$ cat src/rtl/core_pkg.sv
// Shared types for the core's memory-side blocks: access widths and the
// data-memory access state machine encoding.
package core_pkg;

  typedef enum logic [1:0] {
    BYTE = 2'b00,
    HALF = 2'b01,
    WORD = 2'b10
  } mem_width_e;

  typedef enum logic [1:0] {
    IDLE = 2'b00,
    WAIT = 2'b01,
    DONE = 2'b10
  } mem_state_e;

endpackage

$ cat src/rtl/mem_lane_align.sv
// Byte-lane steering for 32-bit word buses: write enables/replication,
// alignment check and right-alignment of a read word.
module mem_lane_align
  import core_pkg::*;
(
  input  logic [1:0]  width,
  input  logic [1:0]  addr_lo,
  input  logic [31:0] data,
  input  logic [31:0] rdata,
  output logic [3:0]  byte_en,
  output logic [31:0] wdata,
  output logic        misaligned,
  output logic [31:0] rdata_aligned
);

  always_comb begin
    byte_en    = 4'hF;
    wdata      = data;
    misaligned = 1'b0;
    case (mem_width_e'(width))
      BYTE: begin
        byte_en = 4'b0001 << addr_lo;
        wdata   = {4{data[7:0]}};
      end
      HALF: begin
        byte_en    = 4'b0011 << {addr_lo[1], 1'b0};
        wdata      = {2{data[15:0]}};
        misaligned = addr_lo[0];
      end
      // Width 2'b11 behaves as a word access.
      default: begin
        byte_en    = 4'hF;
        wdata      = data;
        misaligned = (addr_lo != 2'b00);
      end
    endcase
  end

  assign rdata_aligned = rdata >> {addr_lo, 3'b000};

endmodule

$ cat src/rtl/data_mem_access.sv
// Memory-access stage: turns execute-stage load/store requests into word-aligned
// bus transfers, stalls the pipeline while a transfer is outstanding.
module data_mem_access
  import core_pkg::*;
#(
  parameter int unsigned TIMEOUT_CYCLES = 255
) (
  input  logic        clk,
  input  logic        rst,
  input  logic        load_en,
  input  logic [1:0]  load_width,
  input  logic [31:0] load_addr,
  input  logic        store_en,
  input  logic [1:0]  store_width,
  input  logic [31:0] store_addr,
  input  logic [31:0] store_data,
  input  logic        hold,
  input  logic        flush,
  output logic [31:0] load_data,
  output logic        stall_req,
  output logic        misaligned_load,
  output logic        misaligned_store,
  output logic        bus_timeout,
  output logic        bus_req,
  output logic        bus_we,
  output logic [31:0] bus_addr,
  output logic [3:0]  bus_byte_en,
  output logic [31:0] bus_wdata,
  input  logic        bus_ready,
  input  logic [31:0] bus_rdata
);

  mem_state_e  state_q, state_d;
  logic [31:0] addr_q, wdata_q, capture_q;
  logic [3:0]  byte_en_q;
  logic        we_q, discard_q;
  logic [15:0] cnt_q;

  logic        req_valid, req_load, accept, timeout_hit, finish, discard;
  logic [1:0]  req_width, align_addr;
  logic [31:0] req_addr, lane_wdata, rdata_aligned;
  logic [3:0]  lane_byte_en;
  logic        lane_misaligned;

  // Loads win if both enables are raised.
  assign req_load  = load_en;
  assign req_valid = (load_en | store_en) & ~flush;
  assign req_width = load_en ? load_width : store_width;
  assign req_addr  = load_en ? load_addr : store_addr;

  // The aligner sees the incoming address in IDLE and the latched one afterwards.
  assign align_addr = (state_q == IDLE) ? req_addr[1:0] : addr_q[1:0];

  mem_lane_align u_align (
    .width         (req_width),
    .addr_lo       (align_addr),
    .data          (store_data),
    .rdata         (bus_rdata),
    .byte_en       (lane_byte_en),
    .wdata         (lane_wdata),
    .misaligned    (lane_misaligned),
    .rdata_aligned (rdata_aligned)
  );

  assign accept      = (state_q == IDLE) & req_valid & ~lane_misaligned;
  assign timeout_hit = (state_q == WAIT) & ~bus_ready & (cnt_q == 16'(TIMEOUT_CYCLES - 1));
  assign finish      = (state_q == WAIT) & (bus_ready | timeout_hit);
  assign discard     = discard_q | flush;

  always_comb begin
    state_d          = state_q;
    stall_req        = 1'b0;
    misaligned_load  = 1'b0;
    misaligned_store = 1'b0;
    bus_timeout      = 1'b0;
    case (state_q)
      IDLE: begin
        if (req_valid && lane_misaligned) begin
          misaligned_load  = req_load;
          misaligned_store = ~req_load;
        end else if (accept) begin
          stall_req = 1'b1;
          state_d   = WAIT;
        end
      end
      WAIT: begin
        stall_req   = 1'b1;
        bus_timeout = timeout_hit;
        if (finish) state_d = discard ? IDLE : DONE;
      end
      DONE: begin
        if (flush || !hold) state_d = IDLE;
      end
      default: state_d = IDLE;
    endcase
  end

  always_ff @(posedge clk) begin
    if (rst) begin
      state_q   <= IDLE;
      addr_q    <= '0;
      wdata_q   <= '0;
      byte_en_q <= '0;
      we_q      <= 1'b0;
      discard_q <= 1'b0;
      capture_q <= '0;
      cnt_q     <= '0;
    end else begin
      state_q <= state_d;
      if (state_q == IDLE) begin
        discard_q <= 1'b0;
        cnt_q     <= '0;
        if (accept) begin
          addr_q    <= req_addr;
          we_q      <= ~req_load;
          byte_en_q <= lane_byte_en;
          wdata_q   <= lane_wdata;
        end
      end
      if (state_q == WAIT) begin
        if (flush) discard_q <= 1'b1;
        if (finish) begin
          cnt_q <= '0;
          // A squashed transfer leaves the previous result untouched.
          if (!discard) capture_q <= (bus_ready && !we_q) ? rdata_aligned : 32'h0;
        end else begin
          cnt_q <= cnt_q + 16'd1;
        end
      end
    end
  end

  assign bus_req     = (state_q == WAIT);
  assign bus_we      = bus_req & we_q;
  assign bus_addr    = bus_req ? {addr_q[31:2], 2'b00} : 32'h0;
  assign bus_byte_en = bus_req ? byte_en_q : 4'h0;
  assign bus_wdata   = bus_req ? wdata_q : 32'h0;
  assign load_data   = (state_q == DONE) ? capture_q : 32'h0;

endmodule

$ cat config.mk
export PLATFORM = ihp-sg13g2
export DESIGN_NAME = data_mem_access
export DESIGN_NICKNAME = d
export VERILOG_FILES = /design/src/rtl/core_pkg.sv /design/src/rtl/mem_lane_align.sv /design/src/rtl/data_mem_access.sv
export SDC_FILE = /design/constraint.sdc
export NUM_CORES = 1
export LEC_CHECK = 0
export BUFFER_PORTS_ARGS = -buffer_cell sg13g2_buf_2
export CAP_MARGIN = 30
export CORE_ASPECT_RATIO = 1.75
export CORE_MARGIN = 35
export CORE_UTILIZATION = 46
export DETAILED_ROUTE_END_ITERATION = 10
export PLACE_DENSITY = 0.78
export REMOVE_ABC_BUFFERS = 1
export SLEW_MARGIN = 20
export SYNTH_ARGS = -nofsm -noshare
export SYNTH_HDL_FRONTEND = slang
export SYNTH_SLANG_ARGS = --single-unit
$ cat constraint.sdc
create_clock -name clk -period 1.6 [get_ports clk]
set_input_delay 0.08 -clock clk [delete_from_list [all_inputs] [get_ports clk]]
set_output_delay 0.08 -clock clk [all_outputs]
set_load 0.02 [all_outputs]
After elaboration in Yosys (flattened, before gate mapping)
Cells that the tools add are included.

operators by class
  bitwise logic cells = 15
  eq/ne operators = 8
  $add $sub $neg = 1
  shift-type cells = 3
  reductions and logical operators = 12
  muxes and demuxes = 31

operator list
  operator                                                           count
  32-bit two-way mux                                                 5
  32-bit one-hot mux with 2 select lines                             1
  16-bit two-way mux                                                 3
  32-bit by 5-bit right shift with 32-bit output                     1
  16-bit by 1-bit adder with 16-bit output, second input constant    1
  16-bit by 8-bit == test with 1-bit output, second input constant   1
  2-bit two-way mux                                                  7
  1-bit two-way mux                                                  10
  4-bit one-hot mux with 2 select lines                              1
  1-bit bitwise AND                                                  7
  2-bit inequality test, second input constant                       3
  2-bit one-hot mux with 3 select lines                              1
  1-bit inverter                                                     5
  2-bit by 1-bit == test with 1-bit output, second input constant    2
  2-bit logical NOT                                                  2
  4-bit two-way mux                                                  1
  1-bit one-hot mux with 2 select lines                              2
  4-bit AND reduction                                                1
  2-bit nonzero test                                                 2
  1-bit by 2-bit << shifter with 4-bit output, first input constant  1
  2-bit by 2-bit << shifter with 4-bit output, first input constant  1
  1-bit bitwise OR                                                   3
  3-bit AND reduction                                                1
  2-bit == test, second input constant                               1
  other kinds (5)                                                    7

word-level totals
  register bits after elaboration = 120
  bits of input ports = 139
  output and inout port bits = 106

Longest topological paths before layout
Gate-level depths: netlist of the first run.

  word-level depth = 9
  gate-level depth with buffers = 10
  depth with buffers taken out = 6

Cells and area by module
A second synthesis of the first run with hierarchy kept.

unflattened totals
  cell total of the unflattened synthesis = 867
  area, all modules = 13720.5 sq um

modules (own cells, without submodules)
  module           seq. area each (sq um)  area each (sq um)  cells an instance  times used
  data_mem_access  5878.7                  11824.4            740                1
  mem_lane_align   0.0                     1896.0             127                1

Least setup slack after synthesis of the first run
OpenSTA, ideal clock, no wires.

  kind = register to register
  start = register cnt_q[6]
  end = register capture_q[23]
  stages on the path, launching flop included = 9
  setup time = 126 ps
  clock period less this slack = 1339 ps
  path slack = 261 ps
  arrival = 1213 ps
  path through = dfrbpq_1 nand4_1 or4_1 o21ai_1 and2_1 buf_8 buf_16 nand3_1 a21oi_1

between the ends
  cells in the longest elaborated chain, start to end = 5

RTL lines
  what                                       RTL line                source
  start, declared                            data_mem_access.sv:37   logic [15:0] cnt_q;
  start signal, assigned                     data_mem_access.sv:127  cnt_q <= cnt_q + 16'd1;
  16-bit by 8-bit == test with 1-bit output  data_mem_access.sv:66   assign timeout_hit = (state_q == WAIT) & ~bus_ready & (cnt_q == 16'(TIMEOUT_CYCLES - 1));
  1-bit bitwise AND                          data_mem_access.sv:66
  1-bit bitwise OR                           data_mem_access.sv:67   assign finish = (state_q == WAIT) & (bus_ready | timeout_hit);
  1-bit bitwise AND                          data_mem_access.sv:67
  3-bit AND reduction (no source line)       -
  end signal, assigned                       data_mem_access.sv:125  if (!discard) capture_q <= (bus_ready && !we_q) ? rdata_aligned : 32'h0;
  end, declared                              data_mem_access.sv:34   logic [31:0] addr_q, wdata_q, capture_q;

No other way between the ends.
A chain may end at the register's enable or synchronous reset.

Worst setup path after layout of the first run
  start = register state_q[0]
  end = output port bus_addr[29]

between the ends
  cells in the longest elaborated chain, start to end = 2

RTL lines
  what                                      RTL line                source
  start, declared                           data_mem_access.sv:33   mem_state_e state_q, state_d;
  start signal, assigned                    data_mem_access.sv:109  state_q <= state_d;
  2-bit by 1-bit == test with 1-bit output  data_mem_access.sv:133  assign bus_req = (state_q == WAIT);
  32-bit two-way mux                        data_mem_access.sv:135  assign bus_addr = bus_req ? {addr_q[31:2], 2'b00} : 32'h0;
  end, declared                             data_mem_access.sv:26   output logic [31:0] bus_addr,

No other way between the ends.

==> summary.txt, run 1 <==
Run status
  – Status: finished, violations left
  – Failing checks: max-fanout violations

Floorplanning
  – Die ar.: between 0.05 and 0.06 sq mm
  – # rows: 57
  – Inserted tap cell count: 0
  – Die X: just under 200 um
  – Core footprint: 0.0269 sq mm
  – IO Count: around 250
  – Chip height: between 200 and 300 um
  – Initial Util: between 40% and 50%

Timing
  – Worst-margin pin slew: 493 ps
  – Worst-case clock skew: about 6.6 ps
  – Setup violations, final: 0
  – Max-fanout violation count: 1
  – Final Hold Fails: 0
  – Final TNS setup: 0 ps
  – Max-slew headroom: about four fifths
  – Pins Over Slew Limit: 0
  – Period minus WS final: 1520 ps
  – Final period util: between 90% and 100%
  – Final setup margin: between 70 and 80 ps
  – Peak Freq: 657 MHz

Global routing
  – Initial antenna violation count: 0
  – Total track usage: under 10%
  – First-pass GRT wire length: approximately 60000 um
  – Gr ovfl total: 0
  – Vias in the first global route: ~7600
  – Largest net degree at the start of global routing: 17

Synthesis
  – Yosys top cell by area: dfrbpq_1
  – Cells after synthesis: around 810
  – Sequential area share after synthesis: ~47%
  – FF+latch count, synth: 120
  – Unique masters post-synth: 34
  – Top-area cell type share of the netlist area: 46.6%
  – Synth area leaders: dfrbpq_1, mux2_1, and2_1, nor2_1, nor3_1
  – YS warnings: 1
  – Post-Syn Area: approximately 0.013 sq mm
  – Mean Syn Cell Area: between 15 and 20 sq um

Placement
  – Placed cell areas: 0.0159 sq mm
  – Post-DP HPWL: 30600 um
  – PortBufs: 242
  – Placed cell count: 1200
  – Routability cong.: ~0.6
  – Pre-CTS setup slack: -13.9 ps

Layout
  – Fill count: 1156
  – Area taken by multi-input logic gates: 0.00607 sq mm
  – Final net count: between 1500 and 2000
  – Most frequent cells in the layout: buf_2, nor2_1, tiehi
  – Final non-filler cell total: about 1400
  – Finished Cell Area: ~0.019 sq mm
  – N_diodes: 0
  – Fraction of layout cells with a size suffix above 1: 24.0%
  – Area Overhead vs Synth: 52.9%
  – Reg area: 0.00588 sq mm
  – Commonest non-fill, non-tap cell in the layout: buf_2

Clock tree
  – H-tree depth: 5
  – Clock root buffer master: buf_8
  – TritonCTS clock tree: built
  – Clock sink total: between 100 and 150
  – Later-pin clock latency in the skew report: 360 ps
  – CTS max path bufs: 3
  – Clock transition at path regs: 20 ps
  – CTS Buf Count: between 40 and 50

Setup path
  – Crit path from: state_q[0]$_SDFFE_PP0P_
  – Reg2Reg Depth: 10
  – Crit end category: primary output
  – Reg-to-reg critical path endpoint: addr_q[19]$_SDFFE_PP0P_
  – Startpoint class of the critical path: register
  – CP most frequent cell: buf_1
  – Worst EP required: 1520 ps
  – Crit path max-delay cell type: dfrbpq_2
  – Flop2flop setup slack: roughly 90 ps
  – CP max FO: 8
  – Worst r2r src: state_q[0]$_SDFFE_PP0P_
  – Crit path DAT: around 1400 ps
  – Worst path max stage delay: around 210 ps
  – Crit path capture: bus_addr[29]
  – CP Cell Sequence: buf_1, nand2b_2, inv_1, buf_8, buf_1, buf_1, and2_1, buf_2
  – CP Class: register to primary output

Route
  – Iter 0 DRT Violations: roughly 450
  – DR pass1 iterations: 4
  – Final wirelength: 41600 um
  – DRC: 0
  – Antenna viol nets, final: 0
  – Vias per std cell: about 5.7
  – Vias: between 7000 and 8000
  – WL per Instance: between 30 and 40 um

Power and ir drop
  – Power density over the cells: about 500 mW/mm^2
  – Total power: between 9 and 10 mW
  – Leakage power: ~650 nW
  – Peak VDD IR: about 14000 uV

Worst hold path
  – Hold Crit Class: input pin to register

Job
  – Max-cap violations: 0
[registers in the layout, summed over array words and instances (netlist names)]
name       cells
wdata_q       32
capture_q     32
cnt_q         16
addr_q        32
byte_en_q      4
we_q           1
discard_q      1
state_q        2
[cell usage after synthesis]
library cell,n
nand3_1,14
a21oi_1,50
a21o_1,18
buf_2,22
nor4_2,1
dfrbpq_1,120
and3_1,4
nor2_1,122
nand3b_1,3
xor2_1,1
buf_4,3
xnor2_1,2
o21ai_1,45
a221oi_1,10
buf_1,36
nor2_2,1
nand4_1,3
nand2_2,1
inv_1,17
buf_8,2
nor3_1,53
a22oi_1,20
a21oi_2,1
nand2b_1,7
buf_16,1
tielo,1
or4_1,1
and2_1,117
nand2_1,54
nor4_1,3
tiehi,1
nor2b_1,3
nor3_2,3
mux2_1,68
[layout make-up]
type	count	area share (%)
tie	122	4.59
multi-input combinational	605	31.5
clock inverter	8	0.226
timing repair buffer	453	25.0
clock buffer	49	7.79
inverter	17	0.479
sequential	120	30.5
[cell families (layout without fill, tap and decap cells)]
kind of cell	count (synthesis)	in the layout	synth area share [%]
AOI/OAI and AO/OA	144	144	11.6
xor gates and xnor gates	3	3	0.345
buffers and inverters	81	527	5.46
DFF	120	120	46.6
muxes	68	68	9.77
other	2	122	0.115
and+or+nand+nor	390	390	26.1
[power by group]
group	internal, mW	total [mW]	switching [mW]
Clock	2.97	4.17	1.20
Sequential	4.29	4.35	0.0606
Combinational	0.580	1.13	0.549
Total	7.84	9.65	1.81
[stage by stage]
| step | hold slack, ps | utilization (%) |
|---|---|---|
| finish | 18.3 | 71.8 |
| global route | 0.458 | 71.8 |
| CTS | 0.533 | 71.0 |
| detailed placement | 273 | 59.1 |
| global placement | 269 | 59.1 |
| floorplan | 133 | - |
[layer usage]
metal	track usage, %	routed length, um	part of all wire [%]	vias up
Metal5	0	15	0.036	-
Metal1	-	-	-	3847
Metal3	13.9	17500	42	331
Metal4	0.372	2210	5.3	5
Metal2	24.5	21800	52	3671
[worst max-delay path, delay by kind of cell, from the launching register on]
kind	cells	cell delay (ps)
buffers and inverters	6	670
flip-flops	1	210
AND/OR/NAND/NOR	2	190
[what timing repair did]
action / in CTS / in global routing
hold buffers: 99 / 4
resized for setup: 3 / 12
endpoints found under the hold margin: 67 / 3
setup endpoints to repair: 7 / 63
pin swaps: 0 / 4
setup buffers: 0 / 14
[worst min path at each step]
stage,startpoint,depth (start not counted),to,slack [ps]
floorplan,rst,1,addr_q[0]$_SDFFE_PP0P_,130
detailed placement,store_data[5],3,wdata_q[5]$_SDFFE_PP0P_,270
CTS,store_data[20],4,wdata_q[20]$_SDFFE_PP0P_,0.5
finish,load_addr[4],4,addr_q[4]$_SDFFE_PP0P_,20
global route,load_addr[16],4,addr_q[16]$_SDFFE_PP0P_,0.5
global placement,store_data[5],3,wdata_q[5]$_SDFFE_PP0P_,270
(Power assumes the default switching activity.)
==> run 2: changes to the inputs <==
Settings changed: CTS_BUF_LIST from default to sg13g2_buf_4 sg13g2_buf_8, PLACE_DENSITY 0.78 to 0.81, SETUP_SLACK_MARGIN from default to 0.5.
Clock period 1.6 ns to 1.4 ns, I/O delays scaled along.
==> summary.txt, run 2 (synthesized netlist as in run 1, its figures left out) <==
Run status
  – Status: finished, violations left
  – Failing checks: max-fanout violations, negative setup slack

Global routing
  – Largest net degree at the start of global routing: 17
  – First-pass GRT wire length: roughly 57000 um
  – Vias in the first global route: around 7400
  – Gr ovfl total: 0
  – Total track usage: 9.07%
  – Initial antenna violation count: 0

Timing
  – Max-fanout violation count: 1
  – Max-slew headroom: between 70% and 80%
  – Final setup margin: -3.27 ps
  – Worst-case clock skew: 7.90 ps
  – Setup violations, final: 1
  – RSZ-0062 raised after global routing: true
  – Final period util: 100%
  – Pins Over Slew Limit: 0
  – Final Hold Fails: 0
  – Worst-margin pin slew: 566 ps
  – Peak Freq: between 700 and 800 MHz
  – Period minus WS final: 1400 ps

Layout
  – Final net count: 1484
  – Final Core Density: about three quarters
  – Most frequent cells in the layout: buf_2, buf_8, tiehi
  – Fraction of layout cells with a size suffix above 1: a little over a third
  – Fill count: between 1000 and 1500
  – Top flop regs: addr_q x32, capture_q x32, wdata_q x32
  – N_diodes: 0
  – Area taken by multi-input logic gates: ~0.0065 sq mm
  – Area Overhead vs Synth: 60.6%
  – Commonest non-fill, non-tap cell in the layout: buf_2
  – Reg area: 0.00588 sq mm

Setup path
  – Crit path DAT: around 1500 ps
  – CP max FO: 6
  – Worst EP required: about 1500 ps
  – Startpoint class of the critical path: register
  – Crit end category: register
  – CP Class: register to register

Placement
  – Post-DP HPWL: 31100 um
  – PortBufs: about 240
  – Routability cong.: approximately 0.57

Worst hold path
  – Hold Crit Class: input pin to register

Power and ir drop
  – Total power: around 10 mW
  – Combinational power share: between 10% and 20%
  – Peak VDD IR: roughly 12000 uV
  – Internal: approximately 8 mW
  – Power density over the cells: around 510 mW/mm^2
  – Clock share of power: 37.4%
  – Net Sw Frac: between 20% and 30%
  – Psw: slightly above 2 mW
  – Leakage power: 626 nW
  – Reg power frac: between 40% and 50%

Clock tree
  – CTS max path bufs: 3
  – H-tree depth: 5
  – Later-pin clock latency in the skew report: about 300 ps
  – CTS Buf Count: 49
  – Clock transition at path regs: around 30 ps
  – Clock root buffer master: buf_8
  – Clock sink total: 120
  – TritonCTS clock tree: built

Floorplanning
  – Core footprint: approximately 0.027 sq mm
  – Initial Util: 47.0%
  – # rows: 57
  – Die X: between 150 and 200 um
  – IO Count: between 200 and 250
  – Chip height: approximately 290 um
  – Inserted tap cell count: 0
  – Die ar.: roughly 0.056 sq mm

Route
  – DRC: 0
  – Iter 0 DRT Violations: approximately 560
  – Final wirelength: between 40000 and 50000 um
  – Antenna viol nets, final: 0
  – WL per Instance: roughly 33 um
  – DR pass1 iterations: 5
  – Vias: 7982
  – Vias per std cell: between 5 and 6

Job
  – Max-cap violations: 0
-- run 2: cell types whose count changed in the layout (fill, tap and decap cells not counted), moves of 35 or more --
cell           before  now
dlygate4sd3_1     103   28
nor2_2              3   38
buf_8              40  127
buf_2             257  209
nor2_1            120   85
-- run 2: power by group through the flow --
stage	clock network (mW)	logic (mW)	registers, mW
final	3.86	1.47	4.98
after global placement	0	1.01	5.00
after global routing	4.04	1.57	4.99
after detailed placement	0	1.03	5.00
after CTS	3.83	1.21	4.97
after floorplan	0	0.588	4.98
-- run 2: timing repair --
action	in CTS	in global routing
hold buffers	26	2
pin swaps	11	62
setup buffers	18	21
endpoints found under the setup margin	223	223
endpoints found under the hold margin	25	2
gates resized for setup	107	156
-- run 2: layout make-up --
class,count,area share [%]
Timing Repair Buffer,430,28.2
Clock buffer,49,5.70
Inverter,17,0.474
Multi-Input combinational cell,605,32.0
Clock inverter,8,0.215
Sequential cell,120,29.0
Tie cell,122,4.37
-- run 2: final timing paths --
path	start	to	slack, ps	cells after the start
max reg2reg	state_q[1]$_SDFFE_PP0P_	addr_q[7]$_SDFFE_PP0P_	-3	11
min	rst	byte_en_q[0]$_SDFFE_PP0P_	10	2
min reg2reg	capture_q[14]$_SDFFE_PP0P_	capture_q[14]$_SDFFE_PP0P_	290	2
max	state_q[1]$_SDFFE_PP0P_	addr_q[7]$_SDFFE_PP0P_	-3	11
-- run 2: per-layer routing --
| layer | global-route usage (%) | wire, um |
|---|---|---|
| Metal5 | 0 | 0 |
| Metal2 | 23.9 | 23600 |
| Metal4 | 0.456 | 2800 |
| Metal3 | 13.1 | 17600 |
-- run 2: per-stage QoR --
stage / instance area [sq um] / instances / hold WS, ps / setup WS, ps / setup TNS (ps)
4_1_cts: 18900 / 1328 / 0.742 / 40.2 / 0
3_3_place_gp: 16200 / 1227 / 254 / -50.6 / -160
2_1_floorplan: 12900 / 864 / 123 / -1400 / -89120
3_5_place_dp: 16200 / 1227 / 260 / -68.9 / -801
5_1_grt: 20300 / 1351 / -5.54 / -74.1 / -1310
6_report: 20300 / 1351 / 11.2 / -3.27 / -3.27
-- run 2: critical path: stages, from the launching register on --
cell      delay [ps]
dfrbpq_2         190
nor2_2            90
mux2_1           140
buf_2            100
a21oi_2           70
o21ai_1          120
buf_2            120
buf_8             90
buf_16            80
buf_16            70
nor2_1            40
nor3_1           140
==> run 3: changes to the inputs <==
Settings changed: CORE_ASPECT_RATIO 1.75 to default, SLEW_MARGIN 20 to 10.
==> summary.txt, run 3 (synthesized netlist as in run 1, its figures left out) <==
Setup path
  – Crit path DAT: about 1800 ps
  – Startpoint class of the critical path: register
  – Flop2flop setup slack: -250 ps
  – Worst path max stage delay: between 200 and 250 ps
  – CP Class: register to register
  – CP Cell Sequence: nor2_2, mux2_1, buf_1, buf_2, buf_2, buf_8, buf_16, buf_16, buf_1, mux2_1, a22oi_1, a21oi_1
  – Worst EP required: roughly 1600 ps
  – Crit end category: register
  – Crit path max-delay cell type: mux2_1
  – Crit path max-delay family: buffers and inverters
  – WP buf/inv: 7
  – CP max FO: 8

Layout
  – Finished Cell Area: about 0.023 sq mm
  – Top flop regs: addr_q x32, capture_q x32, wdata_q x32
  – Area Overhead vs Synth: 80.9%
  – N_diodes: 0
  – Most frequent cells in the layout: buf_8, buf_2, tiehi
  – Fraction of layout cells with a size suffix above 1: roughly 47%
  – Commonest non-fill, non-tap cell in the layout: buf_8
  – Final non-filler cell total: about 1400
  – Fill count: 689
  – Final net count: ~1500

Floorplanning
  – Core footprint: 0.0269 sq mm
  – Initial Util: between 40% and 50%
  – Chip height: 236 um
  – # rows: 43
  – Die X: between 200 and 250 um
  – Inserted tap cell count: 0
  – IO Count: approximately 250
  – Die ar.: between 0.05 and 0.06 sq mm

Timing
  – Final TNS setup: -13840 ps
  – Max-slew headroom: a little under 80%
  – Pins Over Slew Limit: 0
  – Peak Freq: 607 MHz
  – RSZ-0062 raised after global routing: true
  – Worst-case clock skew: 17.4 ps
  – Final setup margin: -247 ps
  – Max-fanout violation count: 1
  – Final Hold Fails: 0
  – Worst-margin pin slew: around 570 ps
  – Hold_ws: between 20 and 25 ps
  – Setup violations, final: 120
  – Period minus WS final: around 1600 ps
  – Final period util: 118%

Route
  – Metal3 WL post-DR: about 22000 um
  – Metal2 WL: about 28000 um
  – Iter 0 DRT Violations: 967
  – Vias: 9210
  – Metal4 wire length: slightly below 7000 um
  – Antenna viol nets, final: 0
  – DRC: 0
  – WL per Instance: a little over 40 um
  – DR pass1 iterations: 5
  – Final wirelength: about 56000 um
  – Vias per std cell: between 6 and 7

Worst hold path
  – Hold Crit Class: input pin to register

Power and ir drop
  – Leakage power: 592 nW
  – Psw: roughly 2.4 mW
  – Total power: between 10 and 15 mW
  – Power density over the cells: a little under 500 mW/mm^2
  – Peak VDD IR: ~11000 uV
  – Combinational power share: a little under a fifth
  – Net Sw Frac: between 20 and 25%
  – Internal: approximately 8.6 mW
  – Reg power frac: between 40% and 50%
  – Clock share of power: between 30% and 40%

Clock tree
  – Clock sink total: 120
  – H-tree depth: 5
  – TritonCTS clock tree: built
  – CTS max path bufs: 3
  – Later-pin clock latency in the skew report: 320 ps
  – Clock root buffer master: buf_8
  – CTS Buf Count: slightly below 50
  – Clock transition at path regs: approximately 20 ps

Placement
  – Placed cell count: approximately 1200
  – PortBufs: 242
  – Placed cell areas: 0.0162 sq mm
  – Routability cong.: 0.607
  – Post-DP HPWL: roughly 30000 um

Global routing
  – Initial antenna violation count: 0
  – Total track usage: a little over a tenth
  – Gr ovfl total: 0
  – Vias in the first global route: around 8100
  – Largest net degree at the start of global routing: 17
  – First-pass GRT wire length: around 66000 um

Job
  – Max-cap violations: 0

Run status
  – Failing checks: max-fanout violations, negative setup slack
  – Status: finished, violations left
-- run 3: path summary, 6_finish.rpt --
| path | startpoint | end | depth (start not counted) |
|---|---|---|---|
| min | bus_rdata[31] | capture_q[31]$_SDFFE_PP0P_ | 3 |
| max reg2reg | state_q[1]$_SDFFE_PP0P_ | capture_q[6]$_SDFFE_PP0P_ | 12 |
| max | state_q[1]$_SDFFE_PP0P_ | capture_q[6]$_SDFFE_PP0P_ | 12 |
| min reg2reg | capture_q[13]$_SDFFE_PP0P_ | capture_q[13]$_SDFFE_PP0P_ | 2 |
-- run 3: worst min-delay path, stage by stage --
cell and delay (ps):
buf_2 70, and2_1 70, a21o_1 80
-- run 3: power groups by stage --
stage / Clock [mW] / Combinational (mW) / Sequential, mW
6_report: 3.93 / 2.10 / 5.00
5_1_grt: 4.09 / 2.18 / 5.01
4_1_cts: 3.80 / 1.65 / 4.97
3_5_place_dp: 0 / 1.03 / 5.00
3_3_place_gp: 0 / 1.02 / 5.00
2_1_floorplan: 0 / 0.588 / 4.98
-- run 3: layout make-up --
cell class | instances | area, sq um | area share [%]
Timing Repair Buffer | 458 | 7770 | 34.0
Multi-Input combinational cell | 605 | 6970 | 30.5
Sequential cell | 120 | 5890 | 25.8
Clock buffer | 49 | 1160 | 5.06
Tie cell | 122 | 885 | 3.88
Inverter | 17 | 114 | 0.501
Clock inverter | 8 | 43.5 | 0.191
-- run 3: timing repair --
| item | CTS | global route |
|---|---|---|
| resized for setup | 377 | 182 |
| pin swaps | 120 | 83 |
| setup buffers | 51 | 23 |
| gates cloned | 0 | 0 |
| hold buffers | 23 | 3 |
| endpoints found under the hold margin | 23 | 3 |
| endpoints found under the setup margin | 223 | 223 |
-- run 3: metal layers --
layer   part of all wire, %  GRT usage, %  vias to the layer above
Metal1                    -             -                     3855
Metal3                   38          15.5                      788
Metal2                   50          28.4                     4550
Metal4                   12         0.666                       17
Metal5                 0.14             0                        -
-- run 3: per-stage QoR --
step,setup slack (ps),util (%)
floorplan,-1400,-
global route,-276,84.8
global placement,27.6,60.1
detailed placement,-44.2,60.1
CTS,-13.3,79.7
finish,-247,84.8
